### src/rtl/wm_panel_ctrl.sv
// wm_panel_ctrl: front-panel and coin-acceptor sequencer for the washer controller.
// It debounces the raw buttons and the lid switch, and accumulates coin credit.
// It presents a held coin level, a one-hot mode level and one-cycle cancel pulses.
// Optional feature: define WM_PANEL_REFUND_EN to build the coin-refund state.
// Without that macro, cancel keeps the credit and o_refund is tied low.
module wm_panel_ctrl #(
    parameter int DEB_CYCLES = 5,
    parameter int PRICE      = 2,
    parameter int CREDIT_W   = 3
) (
    input  logic                i_clk,
    input  logic                i_rst,
    input  logic                i_coin_raw,
    input  logic                i_mode_btn_raw,
    input  logic                i_start_btn_raw,
    input  logic                i_cancel_btn_raw,
    input  logic                i_lid_raw,
    input  logic                i_ready,
    input  logic                i_idle,
    input  logic                i_done,
    output logic                o_coin,
    output logic                o_mode_1,
    output logic                o_mode_2,
    output logic                o_mode_3,
    output logic                o_cancel,
    output logic                o_lid,
    output logic [1:0]          o_sel,
    output logic [CREDIT_W-1:0] o_credit,
    output logic                o_refund
);

    localparam int N_IN      = 5;
    localparam int IN_COIN   = 0;
    localparam int IN_MODE   = 1;
    localparam int IN_START  = 2;
    localparam int IN_CANCEL = 3;
    localparam int IN_LID    = 4;

    localparam int                  CNT_W      = $clog2(DEB_CYCLES + 1);
    localparam logic [CNT_W-1:0]    CNT_LAST   = CNT_W'(DEB_CYCLES - 1);
    localparam logic [CREDIT_W-1:0] PRICE_C    = CREDIT_W'(PRICE);
    localparam logic [CREDIT_W-1:0] CREDIT_MAX = {CREDIT_W{1'b1}};

    typedef enum logic [2:0] {
        ST_IDLE,
        ST_PAID,
        ST_SELECT,
        ST_RUN,
        ST_REFUND
    } state_t;

    logic [N_IN-1:0]             raw;
    logic [N_IN-1:0]             sync1_q, sync1_d;
    logic [N_IN-1:0]             sync2_q, sync2_d;
    logic [N_IN-1:0]             deb_q, deb_d;
    logic [N_IN-1:0][CNT_W-1:0]  cnt_q, cnt_d;
    logic [3:0]                  ev;

    state_t                      state_q, state_d;
    logic [CREDIT_W-1:0]         credit_q, credit_d;
    logic [1:0]                  sel_q, sel_d;
    logic [2:0]                  mode_q, mode_d;
    logic                        coin_q, coin_d;
    logic                        cancel_q, cancel_d;
    logic                        coin_ok;
    logic                        lid_open;
`ifdef WM_PANEL_REFUND_EN
    logic                        refund_q, refund_d;
    logic                        phase_q, phase_d;
`endif

    // Map the displayed selection (1..3) onto the one-hot mode lines.
    function automatic logic [2:0] sel_onehot(input logic [1:0] sel);
        case (sel)
            2'd2:    sel_onehot = 3'b010;
            2'd3:    sel_onehot = 3'b100;
            default: sel_onehot = 3'b001;
        endcase
    endfunction

    assign raw = {i_lid_raw, i_cancel_btn_raw, i_start_btn_raw, i_mode_btn_raw, i_coin_raw};

    // Two-flop synchronizers plus per-input debounce counters; events fire on the accepting edge.
    always_comb begin
        sync1_d = raw;
        sync2_d = sync1_q;
        deb_d   = deb_q;
        cnt_d   = cnt_q;
        for (int i = 0; i < N_IN; i++) begin
            if (sync2_q[i] == deb_q[i]) begin
                cnt_d[i] = '0;
            end else if (cnt_q[i] == CNT_LAST) begin
                deb_d[i] = sync2_q[i];
                cnt_d[i] = '0;
            end else begin
                cnt_d[i] = cnt_q[i] + CNT_W'(1);
            end
        end
        ev = deb_d[3:0] & ~deb_q[3:0];
    end

    // Input conditioning registers.
    always_ff @(posedge i_clk or posedge i_rst) begin
        if (i_rst) begin
            sync1_q <= '0;
            sync2_q <= '0;
            deb_q   <= '0;
            cnt_q   <= '0;
        end else begin
            sync1_q <= sync1_d;
            sync2_q <= sync2_d;
            deb_q   <= deb_d;
            cnt_q   <= cnt_d;
        end
    end

    assign lid_open = deb_q[IN_LID];
    // Coins are only banked while the machine is not running or paying back.
    assign coin_ok  = ev[IN_COIN] && (state_q != ST_RUN) && (state_q != ST_REFUND);

    // Next-state, credit and registered-output logic; cancel overrides every state.
    always_comb begin
        state_d  = state_q;
        credit_d = credit_q;
        sel_d    = sel_q;
        cancel_d = 1'b0;
`ifdef WM_PANEL_REFUND_EN
        refund_d = 1'b0;
        phase_d  = phase_q;
`endif
        if (coin_ok && (credit_q != CREDIT_MAX)) begin
            credit_d = credit_q + CREDIT_W'(1);
        end

        if (ev[IN_CANCEL]) begin
            cancel_d = 1'b1;
            if (state_q == ST_RUN) begin
                state_d = ST_IDLE;
            end
`ifdef WM_PANEL_REFUND_EN
            else begin
                state_d = ST_REFUND;
                if (state_q != ST_REFUND) begin
                    phase_d = 1'b0;
                end
            end
`else
            else begin
                state_d = ST_IDLE;
            end
`endif
        end else begin
            case (state_q)
                ST_IDLE: begin
                    if ((credit_q >= PRICE_C) && !lid_open) begin
                        state_d = ST_PAID;
                    end
                end
                ST_PAID: begin
                    if (i_ready) begin
                        state_d = ST_SELECT;
                    end
                end
                ST_SELECT: begin
                    if (ev[IN_MODE]) begin
                        sel_d = (sel_q == 2'd3) ? 2'd1 : sel_q + 2'd1;
                    end
                    // A coin landing on the start cycle is still banked (credit stays >= PRICE here).
                    if (ev[IN_START] && !lid_open) begin
                        state_d  = ST_RUN;
                        credit_d = credit_q - PRICE_C + CREDIT_W'(coin_ok);
                    end
                end
                ST_RUN: begin
                    if (i_done || i_idle) begin
                        state_d = ST_IDLE;
                    end
                end
`ifdef WM_PANEL_REFUND_EN
                ST_REFUND: begin
                    // Eject one coin every other cycle until the credit is exhausted.
                    if (credit_q == '0) begin
                        state_d = ST_IDLE;
                    end else if (!phase_q) begin
                        refund_d = 1'b1;
                        credit_d = credit_q - CREDIT_W'(1);
                        phase_d  = 1'b1;
                    end else begin
                        phase_d  = 1'b0;
                    end
                end
`else
                ST_REFUND: state_d = ST_IDLE;
`endif
                default: state_d = ST_IDLE;
            endcase
        end

        // Mode lines latch the selection on entry to RUN and stay frozen until it is left.
        if (state_d == ST_RUN) begin
            mode_d = (state_q == ST_RUN) ? mode_q : sel_onehot(sel_q);
        end else begin
            mode_d = 3'b000;
        end
        coin_d = (state_d == ST_PAID);
    end

    // Control state and registered outputs.
    always_ff @(posedge i_clk or posedge i_rst) begin
        if (i_rst) begin
            state_q  <= ST_IDLE;
            credit_q <= '0;
            sel_q    <= 2'd1;
            mode_q   <= 3'b000;
            coin_q   <= 1'b0;
            cancel_q <= 1'b0;
`ifdef WM_PANEL_REFUND_EN
            refund_q <= 1'b0;
            phase_q  <= 1'b0;
`endif
        end else begin
            state_q  <= state_d;
            credit_q <= credit_d;
            sel_q    <= sel_d;
            mode_q   <= mode_d;
            coin_q   <= coin_d;
            cancel_q <= cancel_d;
`ifdef WM_PANEL_REFUND_EN
            refund_q <= refund_d;
            phase_q  <= phase_d;
`endif
        end
    end

    assign o_coin   = coin_q;
    assign o_mode_1 = mode_q[0];
    assign o_mode_2 = mode_q[1];
    assign o_mode_3 = mode_q[2];
    assign o_cancel = cancel_q;
    assign o_lid    = deb_q[IN_LID];
    assign o_sel    = sel_q;
    assign o_credit = credit_q;
`ifdef WM_PANEL_REFUND_EN
    assign o_refund = refund_q;
`else
    assign o_refund = 1'b0;
`endif

endmodule

### config.mk
export PLATFORM = ihp-sg13g2
export DESIGN_NAME = wm_panel_ctrl
export DESIGN_NICKNAME = d
export VERILOG_FILES = /design/src/rtl/wm_panel_ctrl.sv
export SDC_FILE = /design/constraint.sdc
export NUM_CORES = 1
export LEC_CHECK = 0
export ABC_AREA = 1
export BUFFER_PORTS_ARGS = -buffer_cell sg13g2_buf_2
export CAP_MARGIN = 20
export CORE_MARGIN = 20
export CORE_UTILIZATION = 50
export DETAILED_ROUTE_END_ITERATION = 7
export PLACE_DENSITY = 0.77
export SETUP_SLACK_MARGIN = 0.15
export SYNTH_ARGS = -nofsm -noshare
export SYNTH_HDL_FRONTEND = slang
export SYNTH_SLANG_ARGS = --single-unit
### constraint.sdc
create_clock -name i_clk -period 2.53 [get_ports i_clk]
set_input_delay 0.506 -clock i_clk [delete_from_list [all_inputs] [get_ports i_clk]]
set_output_delay 0.506 -clock i_clk [all_outputs]
set_load 0.01 [all_outputs]
==> impl_metrics.yaml, run 1 <==
finish:
  final_util_pct: 60.1
  areaGrowthSynthToFinish_pct: 11.6
  drive_gt1_share_pct: 19.1
  n_antenna_cell: 0
  nets: 231
  mostFrequentLayoutCell: "dfrbpq_1"
  final_cell_mix: "42 x dfrbpq_1, 28 x nand2_1, 28 x inv_1"
placed_design:
  hpwlAfterDp_um: 3350
  gp_congestion: 0.503
  place_ws_ps: 1100
  port_buffers: 20
synthesis:
  yosysSeqAreaShare_pct: 62.7
  ys_ff_latch: 42
  synth_nets: 195
  syn_inst: 185
  synth_cell_types: 24
  syn_area_um2: 3280
  yosys_warnings: 1
  syn_avg_cell_area_um2: 17.8
timing:
  clock_skew_ps: 4.32
  drv_fanout: 0
  worstMarginPinSlew_ps: 220
  slew_violations: 0
  hold_viol: 0
  slew_headroom_pct: 91.2
  timing.fmax_mhz: 841
  rsz0062_at_grt: "no"
  fin_crit_ps: 1190
  fin_setup_tns_ps: 0
  period_share_pct: 47.0
  final-setup-viol-count: 0
  hold-worst-slack_ps: 194
  setup_slack_ps: 1340
clocking:
  tritoncts: "built"
  cts_made_buffers: 9
  worstSkewPairLatency_ps: 230
  cts_max_path_buffers: 2
  cts.htree.levels: 3
  cts_setup_buffers: 0
  path_clk_slew_ps: 40
  hold_buffers: 0
  cts_resized: 0
  cts_num_sinks: 42
  cts-root-buf: "buf_4"
worst_setup_path:
  end_kind: "async pin"
  crit_family: "buffers and inverters"
  cp-start-kind: "primary input"
  crit_buf_inv: 5
  cp_slowest_cell: "buf_1"
  max_stage_delay_ps: 250
  worstSetupPathType: "primary input to async pin"
  cp.required_ps: 2570
  worstPathArrival_ps: 1230
  crit_path_frequent_cell: "buf_1"
  cp_max_fo: 8
  worstPathCellList: "buf_2 -> inv_1 -> buf_1 -> buf_1 -> buf_1"
drt:
  dr.first_iter.drc_count: 38
  wl_per_cell_um: 19.4
  drtAntennaViolNets: 0
  drt_pass1_iterations: 4
  drc: 0
  via_count: 1215
  wl_um: 4360
  vias_per_cell: 5.40
global_routing:
  grt_pass1_wl_um: 7070
  track_usage_pct: 4.53
  gr-total-overflow: 0
  first_global_vias: 1273
  grt_max_degree: 9
  antenna_found_initial: 0
floorplan:
  coreArea_um2: 6100
  die_w_um: 121
  tap-cell-count: 0
  num_io_pins: 22
  rows: 20
  dieArea_um2: 14700
  die_height_um: 121
  initial_core_util_pct: 53.9
power_and_ir_drop:
  power_leakage_uw: 0.171
  p_per_area_nw_per_um2: 512
  ir_drop_mv: 2.93
run_status:
  status: "finished, final reports clean"
worst_hold_path:
  hp-class: "flip-flop to flip-flop"
run:
  max_cap_viol_count: 0
[layout make-up]
class                      count  area, um2
clock inverter                 6       32.7
inverter                      23        131
clock buffer                   9        131
fill                         311       2430
timing repair buffer          26        225
multi-input combinational    118       1080
tie                            1       7.26
sequential                    42       2060
[flip-flops by register name, indices dropped and copies added (netlist names), 2 cells and up]
signal / flops
mode_q: 3
sync2_q: 5
deb_q: 5
state_q: 2
o_credit: 3
cnt_q: 15
sync1_q: 5
o_sel: 2
[cell usage after synthesis (all sizes together)]
cell,count,area (um2)
a21oi,9,81.6
xor2,2,29.0
nand4,1,10.9
xnor2,6,87.1
o21ai,9,81.6
nand2,33,258
buf,1,7.26
and2,1,9.07
tielo,1,7.26
inv,23,131
nor2b,4,39.9
nand2b,8,72.6
mux2,1,20.0
nand3,6,54.4
and3,1,12.7
nor3,12,123
nand3b,1,12.7
dfrbpq,42,2060
nor2,24,189
[cell families after synthesis]
group,Yosys count,synth area share [%]
AOI/OAI and AO/OA,18,4.97
and+or+nand+nor,91,23.8
buffers and inverters,24,4.20
DFF,42,62.7
muxes,1,0.608
xor gates and xnor gates,8,3.54
other,1,0.221
[worst register-to-register path: cells and delay by family (launching register included)]
family | cells | stage delay, ps
buffers and inverters | 1 | 60
flip-flops | 1 | 220
AND/OR/NAND/NOR | 4 | 490
AO/OA/AOI/OAI | 1 | 80
[power by group]
part | switching [uW] | internal [uW] | total, uW
Sequential | 100 | 1150 | 1250
Combinational | 186 | 163 | 348
Clock | 145 | 138 | 283
[layer usage]
layer | wire, um | GRT usage, % | share of wire, %
Metal4 | 47 | 0 | 1.1
Metal2 | 2460 | 11.0 | 56
Metal3 | 1850 | 7.51 | 42
Metal5 | 0 | 0 | 0
[stage by stage]
step           instance area (um2)  total power, uW  cells
3_5_place_dp                  3500             1610    210
5_1_grt                       3670             1980    225
2_1_floorplan                 3280             1500    185
3_3_place_gp                  3500             1590    210
4_1_cts                       3670             1890    225
6_report                      3670             1880    225
[final timing paths]
kind	slack (ps)	depth (start not counted)	startpoint	end
max in group i_clk	1450	2	o_sel[0]	o_sel[0]
min reg2reg	190	0	sync1_q[2]	sync2_q[2]
min	190	0	sync1_q[2]	sync2_q[2]
max reg2reg	1560	6	state_q[1]	o_credit[1]
max	1340	5	i_rst	cnt_q[1]
min in group asynchronous	500	2	i_rst	sync1_q[3]
No activity file was read; power rests on OpenSTA's default activity.
==> inputs of run 2 (changes only) <==
==> constraint.sdc (replaced) <==
create_clock -name i_clk -period 1.1 [get_ports i_clk]
set_input_delay 0.22 -clock i_clk [delete_from_list [all_inputs] [get_ports i_clk]]
set_output_delay 0.22 -clock i_clk [all_outputs]
set_load 0.01 [all_outputs]
==> impl_metrics.yaml, run 2 (synthesis gave the netlist of run 1 again) <==
global_routing:
  grt_pass1_wl_um: 7230
  first_global_vias: 1262
  track_usage_pct: 4.58
  gr-total-overflow: 0
  antenna_found_initial: 0
  grt_max_degree: 9
finish:
  multi_input_area_um2: 1110
  nFillCells: 326
  seq_area_um2: 2060
  drive_gt1_share_pct: 23.3
  mostFrequentLayoutCell: "dfrbpq_1"
  final_cell_mix: "40 x dfrbpq_1, 26 x nand2_1, 26 x inv_1"
  final_area_um2: 3760
  top_register: "cnt_q"
  n_antenna_cell: 0
  nets: 238
  areaGrowthSynthToFinish_pct: 14.4
  largest_reg_flops: 15
clocking:
  cts_max_path_buffers: 2
  tritoncts: "built"
  cts-root-buf: "buf_4"
  hold_buffers: 0
  cts_made_buffers: 9
  worstSkewPairLatency_ps: 220
  cts.htree.levels: 3
  path_clk_slew_ps: 40
  cts_num_sinks: 42
timing:
  drv_fanout: 0
  hold-worst-slack_ps: 84.4
  hold_viol: 0
  slew_headroom_pct: 91.5
  fin_setup_tns_ps: 0
  final-setup-viol-count: 0
  slew_violations: 0
  timing.fmax_mhz: 1050
  worstMarginPinSlew_ps: 213
  rsz0062_at_grt: "yes"
  setup_slack_ps: 147
  fin_crit_ps: 953
  clock_skew_ps: 5.89
  period_share_pct: 86.7
placed_design:
  place_area_um2: 3520
  gp_congestion: 0.498
  port_buffers: 20
  hpwlAfterDp_um: 3370
  place_ws_ps: 165
floorplan:
  coreArea_um2: 6100
  tap-cell-count: 0
  num_io_pins: 22
  dieArea_um2: 14700
  die_height_um: 121
  initial_core_util_pct: 53.9
  rows: 20
  die_w_um: 121
worst_setup_path:
  r2r_slack_ps: 150
  timing.rr.end: "mode_q[0]"
  worstPathArrival_ps: 1050
  cp.required_ps: 1200
  max_stage_delay_ps: 230
  worstPathCellList: "nand2_2 -> nor3_2 -> nor2_1 -> nand2_1 -> nand2_1 -> nand2_2 -> nand2_2 -> nor2b_1"
  crit_path_frequent_cell: "nand2_2"
  r2r_start: "state_q[0]"
  cp_slowest_cell: "dfrbpq_1"
  reg2reg_depth: 8
  cp_max_fo: 5
  cp-start-kind: "flip-flop"
  worstSetupPathType: "flip-flop to flip-flop"
  end_kind: "flip-flop"
drt:
  drtAntennaViolNets: 0
  via_count: 1256
  wl_um: 4470
  wl_per_cell_um: 19.2
  vias_per_cell: 5.41
  dr.first_iter.drc_count: 46
  drc: 0
  drt_pass1_iterations: 4
power_and_ir_drop:
  seqPwrFrac_pct: 65.3
  power_leakage_uw: 0.163
  p_per_area_nw_per_um2: 1170
  p_switching_uw: 1020
  internal_power_uw: 3370
  ir_drop_mv: 9.57
  finalPower_uw: 4390
  p_clk_share_pct: 14.8
  combPwrFrac_pct: 19.9
  switching_share_pct: 23.2
run_status:
  status: "finished, final reports clean"
worst_hold_path:
  holdPathEnd: "sync1_q[3]"
  hp-class: "primary input to flip-flop"
  hold_start: "i_cancel_btn_raw"
  hold_depth: 1
run:
  max_cap_viol_count: 0
## run 2: changes by cell type in the layout (fill, tap and decap cells not counted), moves of 2 or more
cell      previous run  this run
dfrbpq_2             0         2
inv_2                0         2
nor2_2               4         6
inv_1               28        26
buf_1                6        12
nand2_1             28        26
nand2_2              5         7
nor2_1              20        18
dfrbpq_1            42        40
## run 2: how the worst max path moves through the flow
stage | end | startpoint
after floorplan | o_credit[2] | deb_q[4]
after global placement | o_credit[2] | deb_q[4]
after detailed placement | mode_q[0] | deb_q[4]
after CTS | mode_q[0] | cnt_q[6]
after global routing | mode_q[0] | state_q[0]
final | mode_q[0] | state_q[0]
## run 2: layout make-up
cell class | instances | share of cell area (%)
repair buffers | 33 | 7.53
flip-flops and latches | 42 | 54.9
clock inverters | 6 | 0.869
inverters | 23 | 3.57
multi-input cells | 118 | 29.5
clock buffers | 9 | 3.48
tie cells | 1 | 0.193
## run 2: power by group through the flow
stage               sequential, uW  combinational (uW)  clock [uW]
floorplan                     2850                 592           0
global placement              2870                 791           0
detailed placement            2880                 811           0
CTS                           2860                 817         671
global route                  2900                 980         730
finish                        2860                 872         650
## run 2: metal layers
metal	global-route usage, %	share of wire (%)	wire length, um	vias up
Metal2	11.1	57	2540	535
Metal5	0	0	0	-
Metal4	0	0.63	28	0
Metal1	-	-	-	713
Metal3	7.61	42	1900	8
## run 2: what timing repair did
item,in CTS,in global routing
resized for setup,1,8
setup buffers,0,6
endpoints found under the hold margin,0,0
setup endpoints to repair,1,9
pin swaps,0,2
## run 2: worst max-delay path: cells and delay by family (launching register included)
kind / cells / cell delay, ps
simple gates: 8 / 590
flops: 1 / 230
## run 2: through the flow
stage / cells / util, %
6_report: 232 / 61.6
4_1_cts: 226 / 60.4
5_1_grt: 232 / 61.6
3_5_place_dp: 211 / 57.7
3_3_place_gp: 211 / 57.7
2_1_floorplan: 185 / -
==> inputs of run 3 (changes only) <==
==> constraint.sdc (replaced) <==
create_clock -name i_clk -period 0.9 [get_ports i_clk]
set_input_delay 0.18 -clock i_clk [delete_from_list [all_inputs] [get_ports i_clk]]
set_output_delay 0.18 -clock i_clk [all_outputs]
set_load 0.01 [all_outputs]
==> impl_metrics.yaml, run 3 (synthesis gave the netlist of run 1 again) <==
power_and_ir_drop:
  ir_drop_mv: 11.6
  p_per_area_nw_per_um2: 1420
  power_leakage_uw: 0.146
floorplan:
  die_height_um: 121
  rows: 20
  tap-cell-count: 0
  initial_core_util_pct: 53.9
  num_io_pins: 22
  die_w_um: 121
  coreArea_um2: 6100
  dieArea_um2: 14700
timing:
  timing.fmax_mhz: 1060
  slew_violations: 0
  clock_skew_ps: 8.19
  rsz0062_at_grt: "yes"
  slew_headroom_pct: 92.6
  hold_viol: 0
  final-setup-viol-count: 7
  worstMarginPinSlew_ps: 185
  fin_crit_ps: 945
  drv_fanout: 0
  setup_slack_ps: -45.3
  period_share_pct: 105
drt:
  drc: 0
  wl_per_cell_um: 20.5
  wl_um: 5410
  drt_pass1_iterations: 4
  vias_per_cell: 5.29
  via_count: 1396
  drtAntennaViolNets: 0
  dr.first_iter.drc_count: 53
finish:
  mostFrequentLayoutCell: "buf_1"
  instances_no_fill: 264
  areaGrowthSynthToFinish_pct: 27.6
  final_area_um2: 4190
  drive_gt1_share_pct: 29.9
  n_antenna_cell: 0
  nFillCells: 286
  final_cell_mix: "37 x buf_1, 32 x dfrbpq_1, 25 x nand2_1"
  largest_reg_flops: 15
  top_register: "cnt_q"
  nets: 269
placed_design:
  hpwlAfterDp_um: 3720
  place_area_um2: 3650
  place_ws_ps: -31.2
  port_buffers: 20
  gp_congestion: 0.504
  dp.cells: 225
run_status:
  status: "finished, violations left"
  failed_checks: "negative setup slack"
worst_setup_path:
  end_kind: "flip-flop"
  cp.required_ps: 1010
  worstPathArrival_ps: 1050
  cp_slowest_cell: "dfrbpq_2"
  worstSetupPathType: "flip-flop to flip-flop"
  max_stage_delay_ps: 200
  crit_path_frequent_cell: "nand2_1"
  cp_max_fo: 4
  worstPathCellList: "nand2_2 -> buf_8 -> inv_4 -> nor2_2 -> nand3_1 -> nor2_1 -> nand2_1 -> nand2_1 -> nand2_1 -> nand2_1"
  cp-start-kind: "flip-flop"
worst_hold_path:
  hp-class: "primary input to flip-flop"
clocking:
  cts_num_sinks: 42
  tritoncts: "built"
  cts-root-buf: "buf_4"
  cts_made_buffers: 9
  cts.htree.levels: 3
  cts_max_path_buffers: 2
  path_clk_slew_ps: 40
  worstSkewPairLatency_ps: 230
global_routing:
  grt_pass1_wl_um: 8230
  first_global_vias: 1370
  grt_max_degree: 9
  track_usage_pct: 5.30
  antenna_found_initial: 0
  gr-total-overflow: 0
run:
  max_cap_viol_count: 0
-- run 3: timing repair --
item                       CTS  global route
setup endpoints to repair   16            24
pin swaps                    4             7
hold buffers                 0             0
gates resized for setup     13            22
setup buffers                8            15
-- run 3: layer usage --
| metal | GRT usage [%] | wire, um | vias up |
|---|---|---|---|
| Metal1 | - | - | 769 |
| Metal2 | 13.4 | 3110 | 607 |
| Metal3 | 8.41 | 2230 | 20 |
| Metal4 | 0 | 71 | 0 |
| Metal5 | 0 | 0 | - |
-- run 3: stage by stage --
stage          util [%]  power [uW]  setup TNS (ps)  hold WS, ps
3_5_place_dp       59.9        4640           -89.2          184
6_report           68.8        5940            -190         38.7
3_3_place_gp       59.9        4580           -2.52          185
4_1_cts            64.8        5600           -3.73         29.1
5_1_grt            68.8        6230            -848         12.9
2_1_floorplan         -        4230               0          184
-- run 3: final timing paths --
kind	to	from	cells after the start	slack, ps
min in group asynchronous	sync1_q[3]	i_rst	3	310
min reg2reg	sync2_q[3]	sync1_q[3]	0	190
max	o_credit[2]	state_q[0]	10	-50
max reg2reg	o_credit[2]	state_q[0]	10	-50
min	sync1_q[0]	i_coin_raw	1	40
max in group asynchronous	o_coin	i_rst	3	440
-- run 3: worst max-delay path, delay by kind of cell (launching register included) --
kind / cells / cell delay [ps]
DFF: 1 / 200
buffers and inverters: 2 / 100
and+or+nand+nor: 8 / 520
-- run 3: power breakdown --
part / switching [uW] / internal (uW)
logic: 759 / 853
registers: 256 / 3250
clock network: 417 / 399
total: 1430 / 4500
-- run 3: cell type report --
type | count | area, um2 | share of cell area, %
Inverter | 23 | 147 | 3.51
Timing Repair Buffer | 64 | 653 | 15.6
Sequential cell | 42 | 2080 | 49.5
Tie cell | 1 | 7.26 | 0.173
Multi-Input combinational cell | 118 | 1140 | 27.1
Clock inverter | 6 | 32.7 | 0.779
Clock buffer | 10 | 138 | 3.29
